<file path="config.mk">
export PLATFORM = asap7
export DESIGN_NAME = writeback_unit_flat
export DESIGN_NICKNAME = d
export VERILOG_FILES = /design/src/rtl/core_pkg.sv /design/src/rtl/writeback_unit_if.sv /design/src/rtl/wb_fifo.sv /design/src/rtl/writeback_unit.sv /design/src/flat_wrapper.sv
export SDC_FILE = /design/constraint.sdc
export NUM_CORES = 1
export LEC_CHECK = 0
export BUFFER_PORTS_ARGS = -buffer_cell BUFx2_ASAP7_75t_R
export CORE_MARGIN = 2
export CORE_UTILIZATION = 25
export CORNER = BC
export DETAILED_ROUTE_END_ITERATION = 6
export PLACE_DENSITY = 0.49
export REMOVE_ABC_BUFFERS = 1
export SLEW_MARGIN = 10
export SYNTH_ARGS = -nofsm -noshare
export SYNTH_HDL_FRONTEND = slang
export SYNTH_HIERARCHICAL = 1
export SYNTH_MINIMUM_KEEP_SIZE = 0
export SYNTH_SLANG_ARGS = --single-unit
</file>
<file path="constraint.sdc">
# times in ps, capacitances in fF
create_clock -name clk -period 560 [get_ports clk]
set_clock_uncertainty 10 [all_clocks]
set_input_delay 56 -clock clk [delete_from_list [all_inputs] [get_ports clk]]
set_output_delay 56 -clock clk [all_outputs]
set_load 2 [all_outputs]
</file>
<file path="src/rtl/core_pkg.sv">
// core_pkg: shared types for the integer write-back path.
//   XLEN      - integer data width
//   REG_ZERO  - architectural x0; writes to it are dropped
//   wb_req_t  - one completed result {rd, data}
//   wb_src_e  - producer identity, used for round-robin bookkeeping
package core_pkg;

  localparam int XLEN = 32;
  localparam logic [4:0] REG_ZERO = 5'd0;

  typedef struct packed {
    logic [4:0]      rd;
    logic [XLEN-1:0] data;
  } wb_req_t;

  typedef enum logic {
    WB_ALU = 1'b0,
    WB_LSU = 1'b1
  } wb_src_e;

endpackage

</file>
<file path="src/rtl/writeback_unit_if.sv">
// writeback_unit_if: producer handshakes, register-file write port and
// decode-stage hazard query of the write-back unit.
//   alu_*/lsu_*          - valid/ready result channels from ALU and LSU
//   reg_we/writeaddr/... - registered register-file write port
//   rs1/rs2, hazard1/2   - source registers and their in-flight flags
//   idle                 - nothing queued and no write pending
interface writeback_unit_if #(
  parameter int XLEN = core_pkg::XLEN
);
  logic            alu_valid;
  logic            alu_ready;
  logic [4:0]      alu_rd;
  logic [XLEN-1:0] alu_data;
  logic            lsu_valid;
  logic            lsu_ready;
  logic [4:0]      lsu_rd;
  logic [XLEN-1:0] lsu_data;
  logic            reg_we;
  logic [4:0]      writeaddr;
  logic [XLEN-1:0] writedata;
  logic [4:0]      rs1;
  logic [4:0]      rs2;
  logic            hazard1;
  logic            hazard2;
  logic            idle;

  modport master (
    output alu_valid, alu_rd, alu_data, lsu_valid, lsu_rd, lsu_data, rs1, rs2,
    input  alu_ready, lsu_ready, reg_we, writeaddr, writedata, hazard1, hazard2, idle
  );

  modport slave (
    input  alu_valid, alu_rd, alu_data, lsu_valid, lsu_rd, lsu_data, rs1, rs2,
    output alu_ready, lsu_ready, reg_we, writeaddr, writedata, hazard1, hazard2, idle
  );
endinterface

</file>
<file path="src/rtl/wb_fifo.sv">
// wb_fifo: small FIFO of write-back requests for one producer.
//   push/push_req - enqueue (caller guarantees !full)
//   pop/head      - dequeue / current oldest entry (caller guarantees !empty)
//   full/empty    - occupancy flags
//   ent_valid/ent_rd - per-slot occupancy and destination, for hazard compare
// Pointers carry one extra wrap bit so full and empty are distinguishable.
module wb_fifo
  import core_pkg::*;
#(
  parameter int DEPTH = 2
) (
  input  logic                  clk,
  input  logic                  reset,
  input  logic                  push,
  input  wb_req_t               push_req,
  output logic                  full,
  input  logic                  pop,
  output logic                  empty,
  output wb_req_t               head,
  output logic [DEPTH-1:0]      ent_valid,
  output logic [DEPTH-1:0][4:0] ent_rd
);
  localparam int AW = $clog2(DEPTH);
  localparam logic [AW:0] PTR_ONE = (AW+1)'(1);

  wb_req_t       mem [DEPTH];
  logic [AW:0]   wr_ptr;
  logic [AW:0]   rd_ptr;
  logic [AW:0]   count;
  logic [AW-1:0] offset;

  always_ff @(posedge clk or negedge reset) begin
    if (!reset) begin
      wr_ptr <= '0;
      rd_ptr <= '0;
    end else begin
      if (push) wr_ptr <= wr_ptr + PTR_ONE;
      if (pop)  rd_ptr <= rd_ptr + PTR_ONE;
    end
  end

  always_ff @(posedge clk) begin
    if (push) mem[wr_ptr[AW-1:0]] <= push_req;
  end

  assign full  = (wr_ptr[AW] != rd_ptr[AW]) && (wr_ptr[AW-1:0] == rd_ptr[AW-1:0]);
  assign empty = (wr_ptr == rd_ptr);
  assign head  = mem[rd_ptr[AW-1:0]];
  assign count = wr_ptr - rd_ptr;

  // A slot is live when its distance past the read index is below occupancy.
  always_comb begin
    ent_valid = '0;
    ent_rd    = '0;
    offset    = '0;
    for (int i = 0; i < DEPTH; i++) begin
      offset       = AW'(i) - rd_ptr[AW-1:0];
      ent_valid[i] = ({1'b0, offset} < count);
      ent_rd[i]    = mem[i].rd;
    end
  end

endmodule

</file>
<file path="src/rtl/writeback_unit.sv">
// writeback_unit: merges ALU and LSU results into one register-file write
// per cycle and flags read-after-write hazards for decode.
//   clk   - core clock
//   reset - asynchronous active-low reset
//   bus   - producer channels, register-file write port, hazard query
module writeback_unit
  import core_pkg::*;
#(
  parameter int DEPTH = 2
) (
  input logic              clk,
  input logic              reset,
  writeback_unit_if.slave  bus
);
  logic                  alu_full, alu_empty, alu_push, alu_pop;
  logic                  lsu_full, lsu_empty, lsu_push, lsu_pop;
  wb_req_t               alu_head, lsu_head, pop_req;
  logic [DEPTH-1:0]      alu_ent_valid, lsu_ent_valid;
  logic [DEPTH-1:0][4:0] alu_ent_rd, lsu_ent_rd;
  wb_src_e               last_grant;
  logic                  hit1, hit2;

  // Ready is forced low during reset so nothing is accepted then.
  assign bus.alu_ready = reset && !alu_full;
  assign bus.lsu_ready = reset && !lsu_full;
  assign alu_push      = bus.alu_valid && bus.alu_ready;
  assign lsu_push      = bus.lsu_valid && bus.lsu_ready;

  wb_fifo #(.DEPTH(DEPTH)) u_alu_fifo (
    .clk(clk), .reset(reset),
    .push(alu_push), .push_req('{rd: bus.alu_rd, data: bus.alu_data}),
    .full(alu_full), .pop(alu_pop), .empty(alu_empty), .head(alu_head),
    .ent_valid(alu_ent_valid), .ent_rd(alu_ent_rd)
  );

  wb_fifo #(.DEPTH(DEPTH)) u_lsu_fifo (
    .clk(clk), .reset(reset),
    .push(lsu_push), .push_req('{rd: bus.lsu_rd, data: bus.lsu_data}),
    .full(lsu_full), .pop(lsu_pop), .empty(lsu_empty), .head(lsu_head),
    .ent_valid(lsu_ent_valid), .ent_rd(lsu_ent_rd)
  );

  // Round-robin: on contention the channel that did not win last goes.
  assign alu_pop = !alu_empty && (lsu_empty || last_grant == WB_LSU);
  assign lsu_pop = !lsu_empty && !alu_pop;
  assign pop_req = alu_pop ? alu_head : lsu_head;

  always_ff @(posedge clk or negedge reset) begin
    if (!reset) begin
      bus.reg_we    <= 1'b0;
      bus.writeaddr <= '0;
      bus.writedata <= '0;
      last_grant    <= WB_LSU;
    end else begin
      bus.reg_we <= 1'b0;
      if (alu_pop || lsu_pop) begin
        last_grant <= alu_pop ? WB_ALU : WB_LSU;
        // x0 entries are consumed but never reach the register file.
        if (pop_req.rd != REG_ZERO) begin
          bus.reg_we    <= 1'b1;
          bus.writeaddr <= pop_req.rd;
          bus.writedata <= pop_req.data;
        end
      end
    end
  end

  always_comb begin
    hit1 = bus.reg_we && (bus.writeaddr == bus.rs1);
    hit2 = bus.reg_we && (bus.writeaddr == bus.rs2);
    for (int i = 0; i < DEPTH; i++) begin
      if (alu_ent_valid[i] && alu_ent_rd[i] == bus.rs1) hit1 = 1'b1;
      if (lsu_ent_valid[i] && lsu_ent_rd[i] == bus.rs1) hit1 = 1'b1;
      if (alu_ent_valid[i] && alu_ent_rd[i] == bus.rs2) hit2 = 1'b1;
      if (lsu_ent_valid[i] && lsu_ent_rd[i] == bus.rs2) hit2 = 1'b1;
    end
  end

  assign bus.hazard1 = hit1 && (bus.rs1 != REG_ZERO);
  assign bus.hazard2 = hit2 && (bus.rs2 != REG_ZERO);
  assign bus.idle    = alu_empty && lsu_empty && !bus.reg_we;

endmodule

</file>
<file path="src/flat_wrapper.sv">
// flat-port wrapper written by rule: the top's interface ports become plain ports
module writeback_unit_flat import core_pkg::*;
#(
  parameter int DEPTH = 2
)
  (clk, reset, bus_alu_valid, bus_alu_rd, bus_alu_data, bus_lsu_valid, bus_lsu_rd, bus_lsu_data, bus_rs1, bus_rs2, bus_alu_ready, bus_lsu_ready, bus_reg_we, bus_writeaddr, bus_writedata, bus_hazard1, bus_hazard2, bus_idle);
  writeback_unit_if bus_i ();
  input logic clk;
  input logic reset;
  input wire logic [$bits(bus_i.alu_valid)-1:0] bus_alu_valid;
  input wire logic [$bits(bus_i.alu_rd)-1:0] bus_alu_rd;
  input wire logic [$bits(bus_i.alu_data)-1:0] bus_alu_data;
  input wire logic [$bits(bus_i.lsu_valid)-1:0] bus_lsu_valid;
  input wire logic [$bits(bus_i.lsu_rd)-1:0] bus_lsu_rd;
  input wire logic [$bits(bus_i.lsu_data)-1:0] bus_lsu_data;
  input wire logic [$bits(bus_i.rs1)-1:0] bus_rs1;
  input wire logic [$bits(bus_i.rs2)-1:0] bus_rs2;
  output wire logic [$bits(bus_i.alu_ready)-1:0] bus_alu_ready;
  output wire logic [$bits(bus_i.lsu_ready)-1:0] bus_lsu_ready;
  output wire logic [$bits(bus_i.reg_we)-1:0] bus_reg_we;
  output wire logic [$bits(bus_i.writeaddr)-1:0] bus_writeaddr;
  output wire logic [$bits(bus_i.writedata)-1:0] bus_writedata;
  output wire logic [$bits(bus_i.hazard1)-1:0] bus_hazard1;
  output wire logic [$bits(bus_i.hazard2)-1:0] bus_hazard2;
  output wire logic [$bits(bus_i.idle)-1:0] bus_idle;
  assign bus_i.alu_valid = bus_alu_valid;
  assign bus_i.alu_rd = bus_alu_rd;
  assign bus_i.alu_data = bus_alu_data;
  assign bus_i.lsu_valid = bus_lsu_valid;
  assign bus_i.lsu_rd = bus_lsu_rd;
  assign bus_i.lsu_data = bus_lsu_data;
  assign bus_i.rs1 = bus_rs1;
  assign bus_i.rs2 = bus_rs2;
  assign bus_alu_ready = bus_i.alu_ready;
  assign bus_lsu_ready = bus_i.lsu_ready;
  assign bus_reg_we = bus_i.reg_we;
  assign bus_writeaddr = bus_i.writeaddr;
  assign bus_writedata = bus_i.writedata;
  assign bus_hazard1 = bus_i.hazard1;
  assign bus_hazard2 = bus_i.hazard2;
  assign bus_idle = bus_i.idle;
  writeback_unit #(.DEPTH(DEPTH)) u_core (.clk(clk), .reset(reset), .bus(bus_i));
endmodule
</file>
==> summary.md, run 1 <==
| Metric | Value |
|---|---|
| Run status | `finished clean` |
| Clock latency at the later pin of the worst-skew pair | `65 ps` |
| Core area | `593 um2` |
| Reg area | `~60 um2` |
| Final Hold Vio Count | `0` |
| Min setup slack post-route | `181 ps` |
| Post-synthesis async set-or-reset flop share | `24.1%` |
| Most used flip-flop cell after synthesis | `DFFHQNx1` |
| Number of rows created at floorplan | `90` |
| I/O Buffers | `130` |
| Resized cells post-CTS | `0` |
| Aggregate global-route resource usage | `5.44%` |
| Hold WC Path Type | `in -> reg` |
| Share of total power in sequential cells | `29.2%` |
| Total Power | `roughly 0.0041 W` |
| Number of global-route vias before repair | `~9400` |
| Worst Setup Path Type | `reg -> reg` |
| Relative slew margins | `under 10%` |
| Mean Syn Cell Area | `between 0.1 and 0.15 um2` |
| Clk buf depth | `2` |
| Final weighted congestion in routability-driven placement | `0.535` |
| Root buffer selected by CTS | `BUFx8` |
| Total number of yosys warnings | `35` |
| Fillers | `2765` |
| Maximum vdd drop | `6580 uV` |
| Pwr dens | `between 20000 and 25000 mW/mm2` |
| Final cell count without fillers | `between 1500 and 2000` |
| Seq cells post-synth | `195` |
| Clock transition at the registers of the reported paths | `12 ps` |
| Post-Place Cells | `about 1400` |
| Crit share post-route | `67.7%` |
| Die Footprint | `812 um2` |
| Area share of the largest cell type after synthesis | `28.8%` |
| Clock tree from TritonCTS | `built` |
| Share of the yosys chip area belonging to registers | `between 40% and 50%` |
| Gr ovfl total | `0` |
| Top-count cell post-synth | `DFFHQNx1` |
| Inserted Diodes | `0` |
| Dominant cell type by area after synthesis | `DFFHQNx1` |
| Initial cell density of the core | `between 20% and 30%` |
| Total wirelength of the detailed-routed design | `3660 um` |
| Share of total power in combinational logic | `a little under three fifths` |
| Netlist Area Pre-Place | `between 150 and 200 um2` |
| Post-synth top cells | `148 x DFFHQNx1, 130 x INVx1, 121 x AO21x1` |
| Arrival time at the worst endpoint | `about 420 ps` |
| Total clock buffers created by CTS | `17` |
| DRC errors left | `0` |
| Switching power as a share of total power | `35.5%` |
| Combined area of the multi-input logic cells | `between 70 and 80 um2` |
| Initial drt markers | `183` |
| Static leakage power | `101 nW` |
| Chip Height | `28.5 um` |
| Final setup viols | `0` |
| Type of destination of the critical path | `flip-flop` |
| Final number of max-transition violations | `0` |
| Post-synthesis cell type count | `32` |
| Vias | `10100` |
| Initial DRT Pass Iterations | `4` |
| Cell internal pwr | `0.00263 W` |
| Slew at the pin closest to its max-slew limit | `291 ps` |
| Number of sinks handled by clock tree synthesis | `slightly below 200` |
| Data required time of the critical path | `597 ps` |
| Largest net degree at the start of global routing | `77` |
| Area added between synthesis and finish | `13.7%` |
| Net switching power figure | `between 0.001 and 0.0015 W` |
| DIE WIDTH | `28.5 um` |
| Maximum achievable frequency | `2.64 GHz` |
| Pre-CTS setup slack | `179 ps` |
| Post-synthesis cell count | `1158` |
| Clock share of power | `between 10 and 15%` |
| Number of nets still failing antenna checks after routing | `0` |
| Final routed wire length divided by cell count | `2.41 um` |
| Final sum of negative setup slack | `0 ps` |
| Number of primary I/O pins | `131` |
| Unrepaired setup endpoints after global routing | `no` |
| Reported max-cap violation count | `0` |
| Startpoint types | `flip-flop` |
| Worst hold margin | `4.03 ps` |
| Via density | `around 6.7` |
| Worst Path Max Fanout | `41` |
| Detailed-placement wirelength estimate | `2430 um` |
| First-pass GRT wire length | `approximately 5500 um` |
| Share of layout cells above drive strength 1 | `between 40% and 50%` |
| Dominant cells by area after synthesis | `DFFHQNx1 29%, DFFASRHQNx1 12%, OA21x2 7.5%` |
| H-tree level count | `4` |
| Min Clock Period, post-route | `379 ps` |
| Fin nets | `around 1400` |
[kinds of logic after synthesis]
family          share of synthesized area, %
buf+inv                                 11.1
xor+xnor                                6.52
other cells                           0.0874
simple gates                            20.2
compound gates                          21.5
flops                                   40.6
[routing by layer]
layer  track usage, %  wire [um]  vias up
M3               9.87       1610      411
M1                  -          -     4035
M4               2.00        244       88
M7                  0          0        -
M6                  0          0        0
M5               1.82        132        2
M2               13.0       1670     5578
[final cells by class]
cell class,count,share of cell area (%)
sequential,195,35.7
clock inverter,11,1.48
inverter,135,3.51
timing repair buffer,209,9.05
tie,47,1.21
clock buffer,21,3.52
tap,180,3.08
multi-input combinational,718,42.4
[power by group through the flow]
stage	Sequential, W	Clock [W]	Combinational (W)
2_1_floorplan	0.00126	0	0.00196
3_3_place_gp	0.00121	0	0.00231
3_5_place_dp	0.00121	0	0.00231
4_1_cts	0.00119	0.000581	0.00233
5_1_grt	0.00120	0.000601	0.00245
6_report	0.00119	0.000570	0.00232
[registers in the layout (all words and copies together) (netlist names), 2 cells and up]
signal	cells
u_core/bus.writeaddr	5
u_core/u_lsu_fifo/mem	74
u_core/bus.writedata	32
u_core/u_lsu_fifo/rd_ptr	2
u_core/u_alu_fifo/wr_ptr	2
u_core/u_alu_fifo/mem	74
u_core/u_lsu_fifo/wr_ptr	2
u_core/u_alu_fifo/rd_ptr	2
[through the flow]
step,utilization [%],area (um2)
floorplan,-,141
global placement,26.4,157
detailed placement,26.4,157
CTS,28.8,171
global route,28.8,171
finish,28.8,171
[cells in the final DEF, fill, tap and decap left out, types with 2 or more instances in the layout]
master,Yosys,layout
INVx1,130,130
AND2x2,14,14
OA21x2,111,111
AO21x1,121,121
BUFx16f,0,16
TIEHIx1,3,47
OR2x2,68,68
NAND2x1,78,78
AOI211x1,2,2
DFFHQNx1,148,148
CKINVDCx6p67,0,2
DFFASRHQNx1,47,47
INVx2,4,4
XOR2x2,13,13
AO221x1,35,35
OA211x2,6,6
BUFx12,0,2
CKINVDCx5p33,0,4
BUFx2,66,203
NOR2x1,78,78
OR4x1,2,2
AND2x4,2,2
BUFx4f,10,2
BUFx6f,9,2
AND3x1,86,86
OR5x1,2,2
INVx3,1,2
BUFx3,14,4
AND4x1,10,10
AOI21x1,3,3
XNOR2x2,48,48
AO21x2,36,36
INVx5,0,2
[worst max-delay path, cell delays in order, from the launching register on]
cell and delay [ps]:
DFFASRHQNx1 60, XNOR2x2 29, AND2x2 23, INVx2 11, AO21x2 46, AO21x2 68, AO21x2 39, INVx3 30
OA21x2 27
[what timing repair did]
item,in CTS,in global routing
hold endpoints to repair,72,1
hold buffers,72,1
setup buffers,0,0
[final timing paths]
kind | startpoint | to | slack [ps] | cells past startpoint
max | u_core/u_lsu_fifo/wr_ptr[0] | u_core/bus.writedata[8] | 181 | 8
min | bus_alu_data[9] | u_core/u_alu_fifo/mem[0][9] | 4 | 2
max reg2reg | u_core/u_lsu_fifo/wr_ptr[0] | u_core/bus.writedata[8] | 181 | 8
min reg2reg | u_core/u_alu_fifo/mem[1][9] | u_core/u_alu_fifo/mem[1][9] | 35 | 2
max in group asynchronous | reset | u_core/last_grant | 458 | 2
min in group asynchronous | reset | u_core/u_lsu_fifo/rd_ptr[0] | 18 | 2
No activity file was read; power rests on OpenSTA's default activity.
==> run 2: changes to the inputs <==
- clock period: 560 -> 350 ps (I/O delays scaled with it)
==> run 2 against run 1 <==
  * Power rose by 66%
  * Non-clock buffer count rose by 155
  * Clock power rose by 61%
  * Utilization rose by 1.8 points
  * Clock-buffer cell count rose by 4
  * Critical path type is now reg -> out
  * Largest cell class unchanged
==> summary.md, run 2 (synthesis results as in run 1) <==
| Metric | Value |
|---|---|
| Run status | `finished clean` |
| Crit share post-route | `just under 100%` |
| Fin nets | `1566 (+11%)` |
| Critical path's largest stage delay | `56 ps (-12 ps)` |
| Pwr dens | `37200 mW/mm2 (+56%)` |
| Cell with the biggest individual delay on the critical path | `DFFASRHQNx1` |
| Worst Path Max Fanout | `8 (-80%)` |
| H-tree level count | `4 (unchanged)` |
| Final weighted congestion in routability-driven placement | `0.544 (+1.7%)` |
| Root buffer selected by CTS | `BUFx8` |
| Net switching power figure | `0.00236 W (+63%)` |
| Most frequent cells in the layout | `342 x BUFx2, 148 x DFFHQNx1, 130 x INVx1` |
| Number of nets still failing antenna checks after routing | `0 (unchanged)` |
| Series of cell instances along the critical path | `XNOR2x2, AND2x2, NOR2x1, OA211x2, AND4x1, OR5x1, OA21x2, BUFx2` |
| Number of rows created at floorplan | `90 (unchanged)` |
| Clk buf depth | `2 (unchanged)` |
| Detailed-placement wirelength estimate | `2570 um (+5.7%)` |
| Switching power as a share of total power | `34.9% (-0.56 points)` |
| Total clock buffers created by CTS | `17 (unchanged)` |
| Share of total power in sequential cells | `28.2% (-1.0 points)` |
| Critical register-to-register path endpoint | `u_core/bus.writedata[24]` |
| Unrepaired setup endpoints after global routing | `no` |
| Final number of max-transition violations | `0 (unchanged)` |
| Maximum vdd drop | `7070 uV (+7.3%)` |
| Most common library cell in the layout ignoring fill and taps | `BUFx2` |
| Initial drt markers | `160 (-13%)` |
| Clock tree from TritonCTS | `built` |
| Total wirelength of the detailed-routed design | `3870 um (+5.8%)` |
| Final Hold Vio Count | `0 (unchanged)` |
| Clock transition at the registers of the reported paths | `11 ps (about the same)` |
| Final routed wire length divided by cell count | `2.32 um (-4.0%)` |
| Final cell count without fillers | `1671 (+10%)` |
| Fillers | `2825 (+2.2%)` |
| Share of layout cells above drive strength 1 | `46.9% (+6.2 points)` |
| Startpoint types | `flip-flop` |
| Initial DRT Pass Iterations | `4 (unchanged)` |
| Die Footprint | `812 um2 (unchanged)` |
| Clock share of power | `13.6% (-0.4 points)` |
| Number of global-route vias before repair | `10200 (+8.6%)` |
| Via density | `6.49 (-2.7%)` |
| Number of primary I/O pins | `131 (unchanged)` |
| Hold WC Path Type | `in -> reg` |
| Cell internal pwr | `0.00440 W (+67%)` |
| Final setup viols | `0 (unchanged)` |
| Aggregate global-route resource usage | `5.73% (+0.29 points)` |
| Min Clock Period, post-route | `338 ps` |
| Largest net degree at the start of global routing | `66 (-14%)` |
| Core area | `593 um2 (unchanged)` |
| I/O Buffers | `130 (unchanged)` |
| Vias | `10900 (+7.3%)` |
| Number of sinks handled by clock tree synthesis | `195 (unchanged)` |
| Reported max-cap violation count | `0 (unchanged)` |
| Worst Setup Path Type | `reg -> out` |
| First-pass GRT wire length | `5780 um (+5.9%)` |
| Count of cells along the worst register-to-register path | `8 (unchanged)` |
| Clock latency at the later pin of the worst-skew pair | `65 ps (about the same)` |
| Data required time of the critical path | `305 ps (-292 ps)` |
| Share of total power in combinational logic | `58.3% (+1.4 points)` |
| Post-Place Cells | `1427 (+1.1%)` |
| Chip Height | `28.5 um (unchanged)` |
| Inserted Diodes | `0 (unchanged)` |
| Relative slew margins | `20.6% (+12 points)` |
| Resized cells post-CTS | `0 (unchanged)` |
| Slew at the pin closest to its max-slew limit | `254 ps (-37.0 ps)` |
| Capturing element of the worst setup path | `bus_hazard1` |
| DRC errors left | `0 (unchanged)` |
| Gr ovfl total | `0 (unchanged)` |
| Minimum setup slack among reg-to-reg paths | `36 ps (-145 ps)` |
| Initial cell density of the core | `25.3% (unchanged)` |
| Maximum achievable frequency | `2.96 GHz` |
| Worst R2R Start | `u_core/u_lsu_fifo/rd_ptr[0]` |
| Type of destination of the critical path | `primary output` |
| Static leakage power | `109 nW (+7.5%)` |
| Area added between synthesis and finish | `20.9%` |
| Crit path launch | `u_core/u_alu_fifo/wr_ptr[0]` |
| Finished Cell Area | `181 um2 (+6.4%)` |
| Placed cell area | `158 um2 (+0.93%)` |
| DIE WIDTH | `28.5 um (unchanged)` |
| Arrival time at the worst endpoint | `293 ps (-123 ps)` |
run 2: metrics by stage:
stage / worst slack, ps / utilization (%) / TNS [ps] / hold WS (ps) / total power (W)
6_report: 11.9 / 30.6 / 0 / 2.10 / 0.00676
5_1_grt: 3.29 / 30.6 / 0 / 0.706 / 0.00702
4_1_cts: 11.1 / 30.5 / 0 / 0.00207 / 0.00678
3_5_place_dp: 37.9 / 26.7 / 0 / 30.0 / 0.00569
3_3_place_gp: 39.5 / 26.7 / 0 / 30.0 / 0.00567
2_1_floorplan: -196 / - / -32039 / -0.792 / 0.00515
run 2: critical path: cells and delay by family, from the launching register on:
family          cells  cell delay, ps
simple gates        4              84
flops               1              56
compound gates      2              43
xor+xnor            1              28
buf+inv             1              15
run 2: repair_timing:
action	4_1_cts	5_1_grt
hold buffers	202	8
setup buffers	0	2
endpoints found under the hold margin	153	10
endpoints found under the setup margin	0	1
run 2: worst min-delay path by stage:
| stage | from | to | slack, ps | cells after the start |
|---|---|---|---|---|
| floorplan | reset | u_core/last_grant | -0.8 | 0 |
| global placement | reset | u_core/bus.writeaddr[2] | 30 | 1 |
| finish | bus_lsu_data[2] | u_core/u_lsu_fifo/mem[0][2] | 2 | 4 |
| CTS | bus_alu_data[24] | u_core/u_alu_fifo/mem[1][24] | 0.002 | 4 |
| global route | bus_lsu_data[3] | u_core/u_lsu_fifo/mem[0][3] | 0.7 | 4 |
| detailed placement | reset | u_core/bus.writeaddr[2] | 30 | 1 |
run 2: routing by layer:
layer  wire, um  global-route usage [%]  part of all wire [%]  up-vias
M1            -                       -                     -     4345
M2         1720                    13.4                    44     5949
M3         1760                    10.8                    45      465
M4          249                    1.93                   6.4       91
M5          143                    2.00                   3.7        0
M6            0                       0                     0        0
M7            0                       0                     0        -
run 2: power by group through the flow:
stage          registers, W  clock network (W)  logic [W]
2_1_floorplan       0.00201                  0    0.00314
3_3_place_gp        0.00193                  0    0.00374
3_5_place_dp        0.00193                  0    0.00376
4_1_cts             0.00191           0.000932    0.00394
5_1_grt             0.00192           0.000959    0.00414
6_report            0.00190           0.000917    0.00394
run 2: cell type report:
type                       instances  area (um2)  area share [%]
multi-input combinational        718        72.4            39.9
sequential                       195        61.0            33.6
timing repair buffer             364        27.1            14.9
clock buffer                      25        6.65            3.66
inverter                         135        5.99            3.30
tap                              180        5.25            2.89
tie                               47        2.06            1.13
clock inverter                     7        1.11           0.611
==> run 3: changes to the inputs <==
- CORE_UTILIZATION: 25 -> 45
- PLACE_DENSITY: 0.49 -> 0.72
- clock period: 350 -> 430 ps (I/O delays scaled with it)
==> run 3 against run 2 <==
  * Worst setup slack improved by 49 ps
  * Via count decreased by 2.9%
  * Sequential share of layout area increased by 1.5 points
  * Wire length decreased by 15%
  * Hold slack about the same
  * Sequential cell count unchanged
  * Combinational power decreased by 24%
==> summary.md, run 3 (synthesis results as in run 1) <==
| Metric | Value |
|---|---|
| Vias | `10500 (-2.9%)` |
| Worst Path Max Fanout | `37 (+29)` |
| Most frequent cells in the layout | `284 x BUFx2, 148 x DFFHQNx1, 130 x INVx1` |
| Number of rows created at floorplan | `67 (-26%)` |
| Aggregate global-route resource usage | `7.83% (+2.1 points)` |
| Hold WC Path Type | `in -> reg` |
| Worst Setup Path Type | `reg -> reg` |
| Clk buf depth | `2 (unchanged)` |
| Final setup viols | `0 (unchanged)` |
| Fin nets | `1496 (-4.5%)` |
| Root buffer selected by CTS | `BUFx4` |
| Final Hold Vio Count | `0 (unchanged)` |
| Unrepaired setup endpoints after global routing | `no` |
| Count of cells along the worst register-to-register path | `9 (+1)` |
| Detailed-placement wirelength estimate | `2180 um (-15%)` |
| Startpoint types | `flip-flop` |
| Data required time of the critical path | `469 ps (+164 ps)` |
| Min Clock Period, post-route | `369 ps` |
| Relative slew margins | `50.0% (+29 points)` |
| Number of buffers inserted by hold repair at cts | `150 (-26%)` |
| Maximum achievable frequency | `between 2 and 3 GHz` |
| Final cell count without fillers | `1555 (-6.9%)` |
| Area added between synthesis and finish | `15.6%` |
| Family with the most delay on the worst path | `compound AO/OA/AOI/OAI gates` |
| Largest net degree at the start of global routing | `77 (+17%)` |
| Core area | `329 um2 (-44%)` |
| Minimum setup slack among reg-to-reg paths | `61 ps (+26 ps)` |
| Total wirelength of the detailed-routed design | `3280 um (-15%)` |
| Clock tree from TritonCTS | `built` |
| Crit path buf inv count | `2 (+1)` |
| Critical register-to-register path endpoint | `u_core/bus.writedata[28]` |
| Combined area of the multi-input logic cells | `72.4 um2 (unchanged)` |
| Inserted Diodes | `0 (unchanged)` |
| Worst Hold Path EP | `u_core/u_alu_fifo/mem[1][31]` |
| Arrival time at the worst endpoint | `408 ps (+115 ps)` |
| Run status | `finished clean` |
| Fillers | `1737 (-39%)` |
| Most common library cell in the layout ignoring fill and taps | `BUFx2` |
| Number of primary I/O pins | `131 (unchanged)` |
| Number of nets still failing antenna checks after routing | `0 (unchanged)` |
| Crit share post-route | `85.7%` |
| Maximum vdd drop | `8570 uV (+21%)` |
| Slew at the pin closest to its max-slew limit | `160 ps (-93.9 ps)` |
| Worst hold margin | `2.06 ps (-0.0411 ps)` |
| Cell with the biggest individual delay on the critical path | `DFFASRHQNx1` |
| Reported max-cap violation count | `0 (unchanged)` |
| Min-Delay Path Depth | `4 (unchanged)` |
| H-tree level count | `4 (unchanged)` |
| Worst Hold Launch | `bus_alu_data[31]` |
| Type of destination of the critical path | `flip-flop` |
| Initial DRT Pass Iterations | `4 (unchanged)` |
| Final number of max-transition violations | `0 (unchanged)` |
| Total Power | `0.00512 W (-24%)` |
| Gr ovfl total | `0 (unchanged)` |
| Final sum of negative setup slack | `0 ps (unchanged)` |
| Reg area | `61.0 um2 (unchanged)` |
| Critical path's largest stage delay | `75 ps (+19 ps)` |
| Final weighted congestion in routability-driven placement | `0.562 (+3.4%)` |
| Number of global-route vias before repair | `9689 (-4.6%)` |
| Static leakage power | `102 nW (-5.6%)` |
| Total clock buffers created by CTS | `17 (unchanged)` |
| Number of sinks handled by clock tree synthesis | `195 (unchanged)` |
| Number of buffers inserted by post-CTS setup repair | `0 (unchanged)` |
| DRC errors left | `0 (unchanged)` |
| Final routed wire length divided by cell count | `2.11 um (-8.9%)` |
| Post-Place Cells | `1369 (-4.1%)` |
| First-pass GRT wire length | `5050 um (-13%)` |
| Clock transition at the registers of the reported paths | `19 ps (+8 ps)` |
| Share of layout cells above drive strength 1 | `44.3% (-2.6 points)` |
| Series of cell instances along the critical path | `BUFx3, NAND2x1, OA21x2, NOR2x1, OA211x2, AO21x2, AO21x2, INVx3, OA21x2` |
| I/O Buffers | `130 (unchanged)` |
| Chip Height | `22.3 um (-22%)` |
| DIE WIDTH | `22.3 um (-22%)` |
| Die Footprint | `496 um2 (-39%)` |
| Via density | `6.77 (+4.3%)` |
| Clock latency at the later pin of the worst-skew pair | `66 ps (about the same)` |
| Resized cells post-CTS | `0 (unchanged)` |
| Worst R2R Start | `u_core/u_alu_fifo/rd_ptr[0]` |
| Initial cell density of the core | `45.6% (+20 points)` |
| Pwr dens | `29500 mW/mm2 (-21%)` |
| Initial drt markers | `264 (+65%)` |
[run 3: changes by cell type in the layout (fill, tap and decap cells not counted), moves of 2 or more]
cell,delta
BUFx2,-58
BUFx10,+16
BUFx16f,-16
BUFx3,-12
BUFx4f,-3
INVx5,+3
BUFx6f,-2
BUFx8,-2
CKINVDCx10,+2
CKINVDCx8,+2
INVx3,-2
[run 3: layout make-up]
class | count | area share [%]
multi-input cells | 718 | 41.7
flip-flops and latches | 195 | 35.2
repair buffers | 294 | 12.5
inverters | 135 | 3.45
well taps | 134 | 2.25
clock buffers | 17 | 1.94
clock inverters | 15 | 1.82
tie cells | 47 | 1.19
[run 3: routing by layer]
metal,up-vias,global-route usage [%],wire [um]
M4,81,2.76,316
M5,0,1.80,99
M2,5660,18.3,1340
M1,4205,-,-
M7,-,0,0
M6,0,0,0
M3,587,15.3,1530
[run 3: how the worst max path moves through the flow]
stage / from / endpoint / cells after the start
finish: u_core/u_alu_fifo/rd_ptr[0] / u_core/bus.writedata[28] / 9
global route: u_core/u_lsu_fifo/rd_ptr[0] / bus_hazard2 / 9
CTS: u_core/u_lsu_fifo/rd_ptr[0] / bus_hazard2 / 9
detailed placement: u_core/u_alu_fifo/rd_ptr[0] / u_core/bus.writedata[17] / 9
global placement: u_core/u_alu_fifo/rd_ptr[0] / u_core/bus.writedata[22] / 9
floorplan: u_core/u_alu_fifo/rd_ptr[0] / u_core/u_alu_fifo/wr_ptr[1] / 6
[run 3: per-stage QoR]
stage	cell area [um2]	worst slack (ps)	utilization, %
floorplan	141	-116	-
global placement	156	73.1	47.3
detailed placement	156	69.0	47.3
CTS	173	57.4	52.6
global route	173	49.3	52.7
finish	173	61.3	52.7
[run 3: power by group]
| part | switching (W) | total [W] | internal (W) |
|---|---|---|---|
| registers | 0.000218 | 0.00156 | 0.00134 |
| clock network | 0.000307 | 0.000562 | 0.000255 |
| logic | 0.00134 | 0.00300 | 0.00166 |
| total | 0.00186 | 0.00512 | 0.00326 |
[run 3: worst min-delay path: cells and delay by family]
family	cells	cell delay (ps)
AOI/OAI and AO/OA	1	14
buffers and inverters	2	23
and+or+nand+nor	1	11
